### src/rtl/pwm_capture_if.sv
// Signal bundle between a PWM source and the pwm_capture measurement block.
interface pwm_capture_if #(
  parameter int unsigned CNT_W = 28
);
  logic             pwm_in;
  logic             clear;
  logic [CNT_W-1:0] period;
  logic [CNT_W-1:0] high_time;
  logic             valid;
  logic             stuck;
  logic             stuck_level;

  modport master (
    output pwm_in, clear,
    input  period, high_time, valid, stuck, stuck_level
  );

  modport slave (
    input  pwm_in, clear,
    output period, high_time, valid, stuck, stuck_level
  );
endinterface

### src/rtl/pwm_capture.sv
// Measures period and high time of an asynchronous PWM input in int_osc clocks,
// with stuck-input detection and saturating counters.
module pwm_capture #(
  parameter int unsigned CNT_W       = 28,
  parameter int unsigned TIMEOUT_CYC = 2**26
) (
  input  logic         int_osc,
  input  logic         rstn,
  pwm_capture_if.slave bus
);

  typedef enum logic [1:0] {IDLE, ARMED, MEAS} state_e;

  localparam longint unsigned TO_LAST = longint'(TIMEOUT_CYC) - 64'd1;

  state_e           state_q, state_d;
  logic             s1_q, s1_d, s2_q, s2_d, s3_q, s3_d;
  logic [CNT_W-1:0] cnt_q, cnt_d;
  logic [CNT_W-1:0] hi_pend_q, hi_pend_d;
  logic [CNT_W-1:0] period_q, period_d;
  logic [CNT_W-1:0] high_q, high_d;
  logic             valid_q, valid_d;
  logic             stuck_q, stuck_d;
  logic             stuck_lvl_q, stuck_lvl_d;

  logic             rise, fall, timeout_hit;
  logic [CNT_W-1:0] cnt_inc;

  assign rise        = s2_q & ~s3_q;
  assign fall        = ~s2_q & s3_q;
  assign cnt_inc     = (cnt_q == '1) ? cnt_q : cnt_q + CNT_W'(1);
  // A counter narrower than the timeout saturates first, so the timeout never fires.
  assign timeout_hit = (state_q != IDLE) && (64'(cnt_q) == TO_LAST);

  always_comb begin
    state_d     = state_q;
    s1_d        = bus.pwm_in;
    s2_d        = s1_q;
    s3_d        = s2_q;
    cnt_d       = cnt_inc;
    hi_pend_d   = hi_pend_q;
    period_d    = period_q;
    high_d      = high_q;
    valid_d     = 1'b0;
    stuck_d     = stuck_q;
    stuck_lvl_d = stuck_lvl_q;

    if (bus.clear) begin
      state_d   = IDLE;
      cnt_d     = '0;
      hi_pend_d = '0;
      period_d  = '0;
      high_d    = '0;
      stuck_d   = 1'b0;
    end else begin
      case (state_q)
        IDLE: begin
          cnt_d     = '0;
          hi_pend_d = '0;
          if (rise) begin
            state_d = ARMED;
            stuck_d = 1'b0;
          end
        end
        ARMED, MEAS: begin
          if (rise) begin
            state_d  = MEAS;
            cnt_d    = '0;
            period_d = cnt_inc;
            high_d   = hi_pend_q;
            valid_d  = 1'b1;
          end else if (timeout_hit) begin
            state_d     = IDLE;
            cnt_d       = '0;
            hi_pend_d   = '0;
            stuck_d     = 1'b1;
            stuck_lvl_d = s2_q;
          end else if (fall) begin
            hi_pend_d = cnt_inc;
          end
        end
        default: begin
          state_d = IDLE;
          cnt_d   = '0;
        end
      endcase
    end
  end

  always_ff @(posedge int_osc or negedge rstn) begin
    if (!rstn) begin
      state_q     <= IDLE;
      s1_q        <= 1'b0;
      s2_q        <= 1'b0;
      s3_q        <= 1'b0;
      cnt_q       <= '0;
      hi_pend_q   <= '0;
      period_q    <= '0;
      high_q      <= '0;
      valid_q     <= 1'b0;
      stuck_q     <= 1'b0;
      stuck_lvl_q <= 1'b0;
    end else begin
      state_q     <= state_d;
      s1_q        <= s1_d;
      s2_q        <= s2_d;
      s3_q        <= s3_d;
      cnt_q       <= cnt_d;
      hi_pend_q   <= hi_pend_d;
      period_q    <= period_d;
      high_q      <= high_d;
      valid_q     <= valid_d;
      stuck_q     <= stuck_d;
      stuck_lvl_q <= stuck_lvl_d;
    end
  end

  assign bus.period      = period_q;
  assign bus.high_time   = high_q;
  assign bus.valid       = valid_q;
  assign bus.stuck       = stuck_q;
  assign bus.stuck_level = stuck_lvl_q;

endmodule
### src/flat_wrapper.sv
// flat-port wrapper written by rule: the top's interface ports become plain ports
module pwm_capture_flat 
#(
  parameter int unsigned CNT_W       = 28,
  parameter int unsigned TIMEOUT_CYC = 2**26
)
  (int_osc, rstn, bus_pwm_in, bus_clear, bus_period, bus_high_time, bus_valid, bus_stuck, bus_stuck_level);
  pwm_capture_if #(.CNT_W(CNT_W)) bus_i ();
  input  logic int_osc;
  input  logic rstn;
  input wire logic [$bits(bus_i.pwm_in)-1:0] bus_pwm_in;
  input wire logic [$bits(bus_i.clear)-1:0] bus_clear;
  output wire logic [$bits(bus_i.period)-1:0] bus_period;
  output wire logic [$bits(bus_i.high_time)-1:0] bus_high_time;
  output wire logic [$bits(bus_i.valid)-1:0] bus_valid;
  output wire logic [$bits(bus_i.stuck)-1:0] bus_stuck;
  output wire logic [$bits(bus_i.stuck_level)-1:0] bus_stuck_level;
  assign bus_i.pwm_in = bus_pwm_in;
  assign bus_i.clear = bus_clear;
  assign bus_period = bus_i.period;
  assign bus_high_time = bus_i.high_time;
  assign bus_valid = bus_i.valid;
  assign bus_stuck = bus_i.stuck;
  assign bus_stuck_level = bus_i.stuck_level;
  pwm_capture #(.CNT_W(CNT_W), .TIMEOUT_CYC(TIMEOUT_CYC)) u_core (.int_osc(int_osc), .rstn(rstn), .bus(bus_i));
endmodule
### config.mk
export PLATFORM = ihp-sg13g2
export DESIGN_NAME = pwm_capture_flat
export DESIGN_NICKNAME = d
export VERILOG_FILES = /design/src/rtl/pwm_capture_if.sv /design/src/rtl/pwm_capture.sv /design/src/flat_wrapper.sv
export SDC_FILE = /design/constraint.sdc
export NUM_CORES = 1
export LEC_CHECK = 0
export ABC_AREA = 1
export BUFFER_PORTS_ARGS = -buffer_cell sg13g2_buf_2
export CORE_MARGIN = 20
export CORE_UTILIZATION = 55
export DETAILED_ROUTE_END_ITERATION = 12
export GPL_ROUTABILITY_DRIVEN = 0
export PLACE_DENSITY = 0.8
export SETUP_SLACK_MARGIN = 0.15
export SYNTH_ARGS = -nofsm -noshare
export SYNTH_HDL_FRONTEND = slang
export SYNTH_SLANG_ARGS = --single-unit
### constraint.sdc
create_clock -name int_osc -period 5.3 [get_ports int_osc]
set_clock_uncertainty 0.05 [all_clocks]
set_input_delay 0.53 -clock int_osc [delete_from_list [all_inputs] [get_ports int_osc]]
set_output_delay 0.53 -clock int_osc [all_outputs]
set_load 0.005 [all_outputs]
## After elaboration in Yosys (flattened, before gate mapping)

Cells that the tools add are included.

| word-level totals | value |
|---|---|
| flip-flop bits (word level) | 120 |
| bits of input ports | 4 |
| output and inout bits | 59 |
| word-level logic and storage cells | 68 |

| cells by class | value |
|---|---|
| add/sub/neg operators | 1 |
| equality and inequality tests | 9 |
| mux-type cells | 29 |
| bitwise logic cells | 6 |
| reductions and logical operators | 12 |

Operator list:

| cell | number |
|---|---|
| 28-bit two-way mux | 15 |
| 28-bit one-hot mux with 2 select lines | 1 |
| 28-bit by 1-bit adder with 28-bit output (second input constant) | 1 |
| 28-bit by 26-bit equality test with 1-bit output (second input constant) | 1 |
| 28-bit equality test (second input constant) | 1 |
| 2-bit two-way mux | 4 |
| 4-bit by 2-bit != test with 1-bit output (second input constant) | 2 |
| 4-bit AND reduction | 2 |
| 1-bit two-way mux | 7 |
| 3-bit by 2-bit != test with 1-bit output (second input constant) | 2 |
| 2-bit nonzero test | 3 |
| 1-bit inverter | 4 |
| 2-bit one-hot mux with 2 select lines | 1 |
| 2-bit AND reduction | 2 |
| 3-bit != test (second input constant) | 1 |
| 3-bit AND reduction | 1 |
| 3-bit nonzero test | 1 |
| 1-bit bitwise AND | 2 |
| 2-bit by 1-bit equality test with 1-bit output (second input constant) | 1 |
| 2-bit equality test (second input constant) | 1 |
| 2-bit zero test | 1 |
| 1-bit one-hot mux with 2 select lines | 1 |
| 2-bit OR reduction | 1 |
| 1-bit logical AND | 1 |

## Logic depth before layout (Yosys ltp)

Gate-level depths: netlist of run 1.

| depth | value |
|---|---|
| depth in word-level cells | 7 |
| gate-level depth with buffers | 15 |
| depth with buffers taken out | 14 |

## Least setup slack after synthesis of run 1

No wires, ideal clock.

| path | value |
|---|---|
| path type | register to register |
| from | reg u_core.cnt_q[0] |
| to | reg u_core.hi_pend_q[14] |
| library setup time | 116 ps |
| arrival time | 1713 ps |
| required time | 5134 ps |
| path slack | 3421 ps |
| cell stages (with the launch flop) | 16 |
| path buffers | 2 |
| period minus slack after synthesis | 1879 ps |
| cells stage by stage | dfrbpq_1 nand2_1 nor3_2 nand4_1 nor3_2 nand4_1 nor3_2 nand2_2 nor3_2 nand3_1 buf_8 buf_4 nand2_1 nand2_2 nand2b_1 nand2_1 |

| on the way | value |
|---|---|
| cells in the longest elaborated chain, start to end | 7 |
| elaborated cells between the ends (all ways) | 12 |
| classes of those cells | 1 x add/sub; 3 x eq/ne; 6 x mux; 2 x reduce/logical |

Ends and longest elaborated chain:

| element | RTL line | source |
|---|---|---|
| start: declaration | pwm_capture.sv:18 | `logic [CNT_W-1:0] cnt_q, cnt_d;` |
| start signal: assignment | pwm_capture.sv:108 | `cnt_q <= cnt_d;` |
| 28-bit by 1-bit adder with 28-bit output / 28-bit equality test (equally long branches) | pwm_capture.sv:31 | `assign cnt_inc = (cnt_q == '1) ? cnt_q : cnt_q + CNT_W'(1);` |
| 28-bit two-way mux | pwm_capture.sv:31 |  |
| 28-bit two-way mux | pwm_capture.sv:78 | `end else if (fall) begin` |
| 28-bit two-way mux | pwm_capture.sv:72 | `end else if (timeout_hit) begin` |
| 28-bit two-way mux | pwm_capture.sv:66 | `if (rise) begin` |
| 28-bit one-hot mux with 2 select lines | pwm_capture.sv:56 | `case (state_q)` |
| 28-bit two-way mux | pwm_capture.sv:48 | `if (bus.clear) begin` |
| end signal: assignment | pwm_capture.sv:109 | `hi_pend_q <= hi_pend_d;` |
| end: declaration | pwm_capture.sv:19 | `logic [CNT_W-1:0] hi_pend_q, hi_pend_d;` |

Several ways; a longest one is shown, not always the timed one. The select of a mux whose other input is x is not followed.
A chain may end at the register's enable or synchronous reset.

## Final worst setup path of run 1

| path | value |
|---|---|
| from | reg u_core.cnt_q[0] |
| to | reg u_core.hi_pend_q[13] |

The elaborated chain is that of the path after synthesis.

==> run metrics, run 1 <==
status=finished with violations; failing checks=max-fanout violations; Clock Pin Slew Worst Setup and Hold Paths=0.04 ns; crit-path cells=nand2_1 > nor3_2 > nand4_1 > nor3_2 > nand4_1 > nor3_2 > nand4_1 > nor3_2 > nor3_1 > nor2b_2 > buf_1 > buf_1 > buf_1 > nand2b_1 > nand2_1; Post-Synthesis Cells=583; unrepaired setup endpoints after global routing=no; #FFs+latches synth=120; R2R depth=15; slowest stage delay, CP=0.30 ns; Ys Warns=1; largest delay contributor family on the critical path=simple AND/OR/NAND/NOR gates; reg2reg setup slack=around 2.7 ns; DRT antenna net count=0; Leakage=425 nW; Post-CTS Hold Fix Bufs=0; final net count=729; max-fanout violation count=1; commonest non-fill, non-tap cell in the layout=nand2_1; RR Endpoint=u_core.hi_pend_q[13]$_DFFE_PN0P_; peak supply drop=2.27 mV; Congestion Overflow GR=0; Arr. time, crit path=about 2.9 ns; min Tclk post-route=~2.6 ns; Crit. End Element=register; vias=approximately 4,300; Post-CTS Setup Inserts=0; initial antenna violation count=0; CP Launch Type=register; wire per inst=24.4 um; first-pass GRT wire length=28.3 mm; Worst slew margin=88.3%; drt first pass iters=5; crit path from=u_core.cnt_q[0]$_DFF_PN0_; Hold/Removal Path Class=in2reg; Resized Gates After CTS=0; Well-Tap Cells=0; count of buffers from port buffering=62; final hold vios=0; Syn Nets=587; clk buf depth=3; slowest cell on the critical path=nand4_1; # diodes=0; clock buffer count from CTS=49; H-tree depth=5; dpl cells=674; clock sink total=120; area grow syn2layout=15.7%; Mean Syn Cell Area=16.8 um^2; DR DRC count=0; WHS=0.147 ns; Most common cell on crit path=nor3_2; R2R Path Start=u_core.cnt_q[0]$_DFF_PN0_; vias per cell=5.91; max cap viols=0; Post-Route WL=17.8 mm; Die Area=30,000 um^2; core footprint=17,100 um^2; largest net degree at the start of global routing=17; Seq/Total Area, Yosys=60.2%; Initial Utilization=57.2%; largest cells by area after synthesis=dfrbpq_1 60%, nand2_1 13%, o21ai_1 5.5%, inv_1 3.2%, nand2b_1 2.9%; Total GRT Usage=8.11%; Netlist Area Pre-Place=9770 um^2; power per cell area=181 nW/um^2; Worst-Margin Slew=0.294 ns; placed inst area=around 10,000 um^2; crit share post-route=49.5%; number of DRC markers in iteration 0=212; Synth cell types=21; hold depth=1; end point of the critical path=u_core.hi_pend_q[13]$_DFFE_PN0P_; # IOs=63; Rows=34; crit-path max FO=8; CTS tree=done; post-route cell area=11,300 um^2; Die Height=173 um; WP depth=15; Worst EP required=5.56 ns; Die Span X=173 um; clock root buffer=buf_4; hpwl dp=around 13 mm; Fmax achieved=approximately 380 MHz; Yosys top cell area share=~60%; Slew Limit Fails=0; Synth area leader=dfrbpq_1; Finish-stage setup viols=0; Crit Path Class=reg2reg; vias in the first global route=between 4,000 and 5,000; fin cells=731; Worst Path Buf+Inv=3; share of cells above drive strength 1=between 10% and 20%; TNS Setup=0 ns; clock latency on the worst-skew pair=0.42 ns; most frequent cells in the layout=179 x nand2_1, 120 x dfrbpq_1, 65 x inv_1; filler cell count in the final layout=846
[per-layer routing]
metal | global-route usage, % | wire length [um]
Metal3 | 12.5 | 7880
Metal4 | 0 | 700
Metal5 | 0 | 0
Metal2 | 20.9 | 9240
[Yosys cell counts (all sizes together)]
library cell and n:
a21o 1, a21oi 8, buf 24, dfrbpq 120
inv 57, nand2 204, nand2b 31, nand3 9
nand3b 1, nand4 6, nor2 35, nor2b 2
nor3 13, o21ai 59, xnor2 10, xor2 3
[power breakdown]
part	switching, mW	internal (mW)
logic	0.0651	0.0176
clock network	0.272	0.452
registers	0.00406	1.23
total	0.341	1.70
[metrics by stage]
step,utilization (%),power (mW),setup slack [ns]
2_1_floorplan,-,1.31,3.42
3_3_place_gp,60.9,1.33,2.90
3_5_place_dp,60.9,1.33,2.77
4_1_cts,66.2,2.05,2.74
5_1_grt,66.2,2.10,2.43
6_report,66.2,2.04,2.68
[cell families (layout without fill, tap and decap cells)]
kind of cell | after synthesis | in the layout | synth area share (%)
xor+xnor | 13 | 13 | 1.93
buf+inv | 81 | 229 | 6.35
compound gates | 68 | 68 | 6.35
flops | 120 | 120 | 60.2
simple gates | 301 | 301 | 25.2
[registers in the layout, summed over array words and instances, names as in the netlist]
register	cells
u_core.bus.high_time	28
u_core.bus.period	28
u_core.bus.stuck	1
u_core.bus.stuck_level	1
u_core.bus.valid	1
u_core.cnt_q	28
u_core.hi_pend_q	28
u_core.s1_q	1
u_core.s2_q	1
u_core.s3_q	1
u_core.state_q	2
[worst min path at each step]
| stage | startpoint | to |
|---|---|---|
| global route | bus_pwm_in | u_core.s1_q$_DFF_PN0_ |
| finish | bus_pwm_in | u_core.s1_q$_DFF_PN0_ |
| detailed placement | u_core.s1_q$_DFF_PN0_ | u_core.s2_q$_DFF_PN0_ |
| global placement | u_core.s1_q$_DFF_PN0_ | u_core.s2_q$_DFF_PN0_ |
| CTS | bus_pwm_in | u_core.s1_q$_DFF_PN0_ |
| floorplan | u_core.s1_q$_DFF_PN0_ | u_core.s2_q$_DFF_PN0_ |
[layout make-up]
type | instances | area [um^2] | area share, %
Inverter | 57 | 310 | 2.74
Timing Repair Buffer | 115 | 947 | 8.37
Clock buffer | 49 | 856 | 7.57
Sequential cell | 120 | 5880 | 52.0
Clock inverter | 8 | 43.5 | 0.385
Multi-Input combinational cell | 382 | 3270 | 28.9
Power figures use the tool's default switching activity.
==> inputs of run 2 (changes only) <==
--- a/config.mk
+++ b/config.mk
@@ -8,7 +8,7 @@
 export ABC_AREA = 1
 export BUFFER_PORTS_ARGS = -buffer_cell sg13g2_buf_2
 export CORE_MARGIN = 20
-export CORE_UTILIZATION = 55
+export CORE_UTILIZATION = 52
 export DETAILED_ROUTE_END_ITERATION = 12
 export GPL_ROUTABILITY_DRIVEN = 0
 export PLACE_DENSITY = 0.8
==> constraint.sdc (replaced) <==
create_clock -name int_osc -period 2.2 [get_ports int_osc]
set_clock_uncertainty 0.05 [all_clocks]
set_input_delay 0.22 -clock int_osc [delete_from_list [all_inputs] [get_ports int_osc]]
set_output_delay 0.22 -clock int_osc [all_outputs]
set_load 0.005 [all_outputs]
==> run 2 against run 1 <==
Compared with the run above:
- the flow still finishes with violations (max-fanout violations)
- largest cell class unchanged
- combinational power increased to 3.6 times the previous value
- highest routed layer unchanged
- critical endpoint is now u_core.cnt_q[11]$_DFF_PN0_
- critical path depth unchanged
- first-iteration DRC count increased by 22%
- non-clock buffer count increased by 48
==> run metrics, run 2 (synthesis gave the netlist of run 1 again) <==
Worst Path Buf+Inv=3 (unchanged); first-pass GRT wire length=29.8 mm (was 28.3 mm); number of DRC markers in iteration 0=258 (was 212); Post-Route WL=20.3 mm (was 17.8 mm); slowest stage delay, CP=0.20 ns (was 0.30 ns); slowest cell on the critical path=dfrbpq_2 (was nand4_1); H-tree depth=5 (unchanged); Well-Tap Cells=0 (unchanged); Hold/Removal Path Class=reg2reg (was in2reg); clock sink total=120 (unchanged); Die Area=31,400 um^2 (was 30,000 um^2); clk buf depth=3 (unchanged); crit share post-route=95.4% (was 49.5%); Most common cell on crit path=nor3_2 (unchanged); clock root buffer=buf_4 (unchanged); clock buffer count from CTS=49 (unchanged); Metal3 Wirelength=8.17 mm (was 7.88 mm); drt first pass iters=5 (unchanged); Worst slew margin=88.4% (was 88.3%); Finish-stage setup viols=0 (unchanged); TNS Setup=0 ns (unchanged); Clk pwr share=34.9% (was 35.4%); placed inst area=10,500 um^2 (was 10,400 um^2); Initial Utilization=54.0% (was 57.2%); hpwl dp=13.0 mm (was 12.8 mm); area grow syn2layout=25.3% (was 15.7%); Die Height=177 um (was 173 um); Worst EP required=2.44 ns (was 5.56 ns); core footprint=18,100 um^2 (was 17,100 um^2); Die Span X=177 um (was 173 um); DR DRC count=0 (unchanged); dpl cells=678 (was 674); peak supply drop=6.16 mV (was 2.27 mV); vias in the first global route=4,539 (was 4,346); Rows=35 (was 34); Arr. time, crit path=2.34 ns (was 2.88 ns); min Tclk post-route=2.10 ns (was 2.62 ns); max cap viols=0 (unchanged); final net count=777 (was 729); P_sw=0.873 mW (was 0.341 mW); Worst-Margin Slew=0.291 ns (was 0.294 ns); post-route cell area=12,200 um^2 (was 11,300 um^2); CTS tree=done (unchanged); Metal4 WL post-DR=965 um (was 700 um); clock latency on the worst-skew pair=0.43 ns (was 0.42 ns); # diodes=0 (unchanged); Congestion Overflow GR=0 (unchanged); Combinational Power Share=6.0% (was 4.1%); largest delay contributor family on the critical path=simple AND/OR/NAND/NOR gates (unchanged); unrepaired setup endpoints after global routing=yes (was no); vias per cell=5.87 (was 5.91); crit-path cells=nand2_2 > nor3_2 > nand4_1 > nor3_2 > nand4_1 > nor3_2 > nand2_2 > nor3_2 > nand3_1 > buf_4 > buf_16 > nand2_1 > nand2_2 > buf_1 > nor2_1 (was nand2_1 > nor3_2 > nand4_1 > nor3_2 > nand4_1 > nor3_2 > nand4_1 > nor3_2 > nor3_1 > nor2b_2 > buf_1 > buf_1 > buf_1 > nand2b_1 > nand2_1); crit-path max FO=8 (unchanged); Clock Pin Slew Worst Setup and Hold Paths=0.04 ns (about the same); setup ws final=0.101 ns (was 2.68 ns); Total GRT Usage=8.28% (was 8.11%); wire length on Metal2=11.2 mm (was 9.24 mm); Crit Path Class=reg2reg (unchanged); power per cell area=412 nW/um^2 (was 181 nW/um^2); vias=4,571 (was 4,317); Fmax achieved=477 MHz (was 381 MHz); wire per inst=26.0 um (was 24.4 um); overall power=5.05 mW (was 2.04 mW); Crit. End Element=register (unchanged); initial antenna violation count=0 (unchanged); Seq pwr share=59.1% (was 60.5%); dpl ws=-0.0457 ns (was 2.77 ns); final hold vios=0 (unchanged); status=finished with violations (unchanged); DRT antenna net count=0 (unchanged); Leakage=454 nW (was 425 nW); share of cells above drive strength 1=29.7% (was 19.8%); count of buffers from port buffering=62 (unchanged); Slew Limit Fails=0 (unchanged); commonest non-fill, non-tap cell in the layout=nand2_1 (unchanged); Net Sw Frac=17.3% (was 16.7%); fin cells=779 (was 731); Int Pwr=4.17 mW (was 1.70 mW); failing checks=max-fanout violations (unchanged); most frequent cells in the layout=125 x nand2_1, 118 x dfrbpq_1, 79 x nand2_2 (was 179 x nand2_1, 120 x dfrbpq_1, 65 x inv_1); # IOs=63 (unchanged); max-fanout violation count=1 (unchanged); CP Launch Type=register (unchanged); largest net degree at the start of global routing=17 (unchanged)
run 2: area by class of cell:
class | count | area (um^2)
clock buffer | 49 | 856
clock inverter | 8 | 43.5
fill | 834 | 5850
inverter | 57 | 310
multi-input combinational | 382 | 3490
sequential | 120 | 5880
timing repair buffer | 163 | 1660
run 2: worst paths after layout:
check                                     startpoint                                to  slack (ns)  cells after the start
setup reg to reg           u_core.cnt_q[0]$_DFF_PN0_        u_core.cnt_q[11]$_DFF_PN0_        0.10                     15
setup / recovery           u_core.cnt_q[0]$_DFF_PN0_        u_core.cnt_q[11]$_DFF_PN0_        0.10                     15
max in group asynchronous                       rstn             u_core.s3_q$_DFF_PN0_        1.01                      5
hold / removal                 u_core.s1_q$_DFF_PN0_             u_core.s2_q$_DFF_PN0_        0.15                      0
hold reg to reg                u_core.s1_q$_DFF_PN0_             u_core.s2_q$_DFF_PN0_        0.15                      0
min in group asynchronous                       rstn  u_core.bus.period[7]$_DFFE_PN0P_        0.32                      2
run 2: stage by stage:
step,util (%),hold slack [ns]
floorplan,-,0.134
global route,67.7,0.157
global placement,58.0,0.135
CTS,64.1,0.00524
detailed placement,58.0,0.134
finish,67.7,0.147
run 2: power by group through the flow:
stage                     clock network (mW)  logic (mW)  registers [mW]
final                                   1.76       0.301            2.98
after global routing                    1.88       0.320            2.98
after CTS                               1.76       0.232            2.98
after detailed placement                   0       0.214            3.01
after global placement                     0       0.206            3.01
after floorplan                            0       0.146            3.01
run 2: repair_timing:
item	CTS	global route
hold buffers	2	1
setup buffers	16	25
gates resized for setup	11	78
pin swaps	7	43
endpoints found under the setup margin	67	85
hold endpoints to repair	4	1
run 2: layer usage:
metal   GRT usage (%)  part of all wire [%]
Metal5              0                     0
Metal4          0.146                   4.8
Metal3           12.3                    40
Metal2           21.8                    55
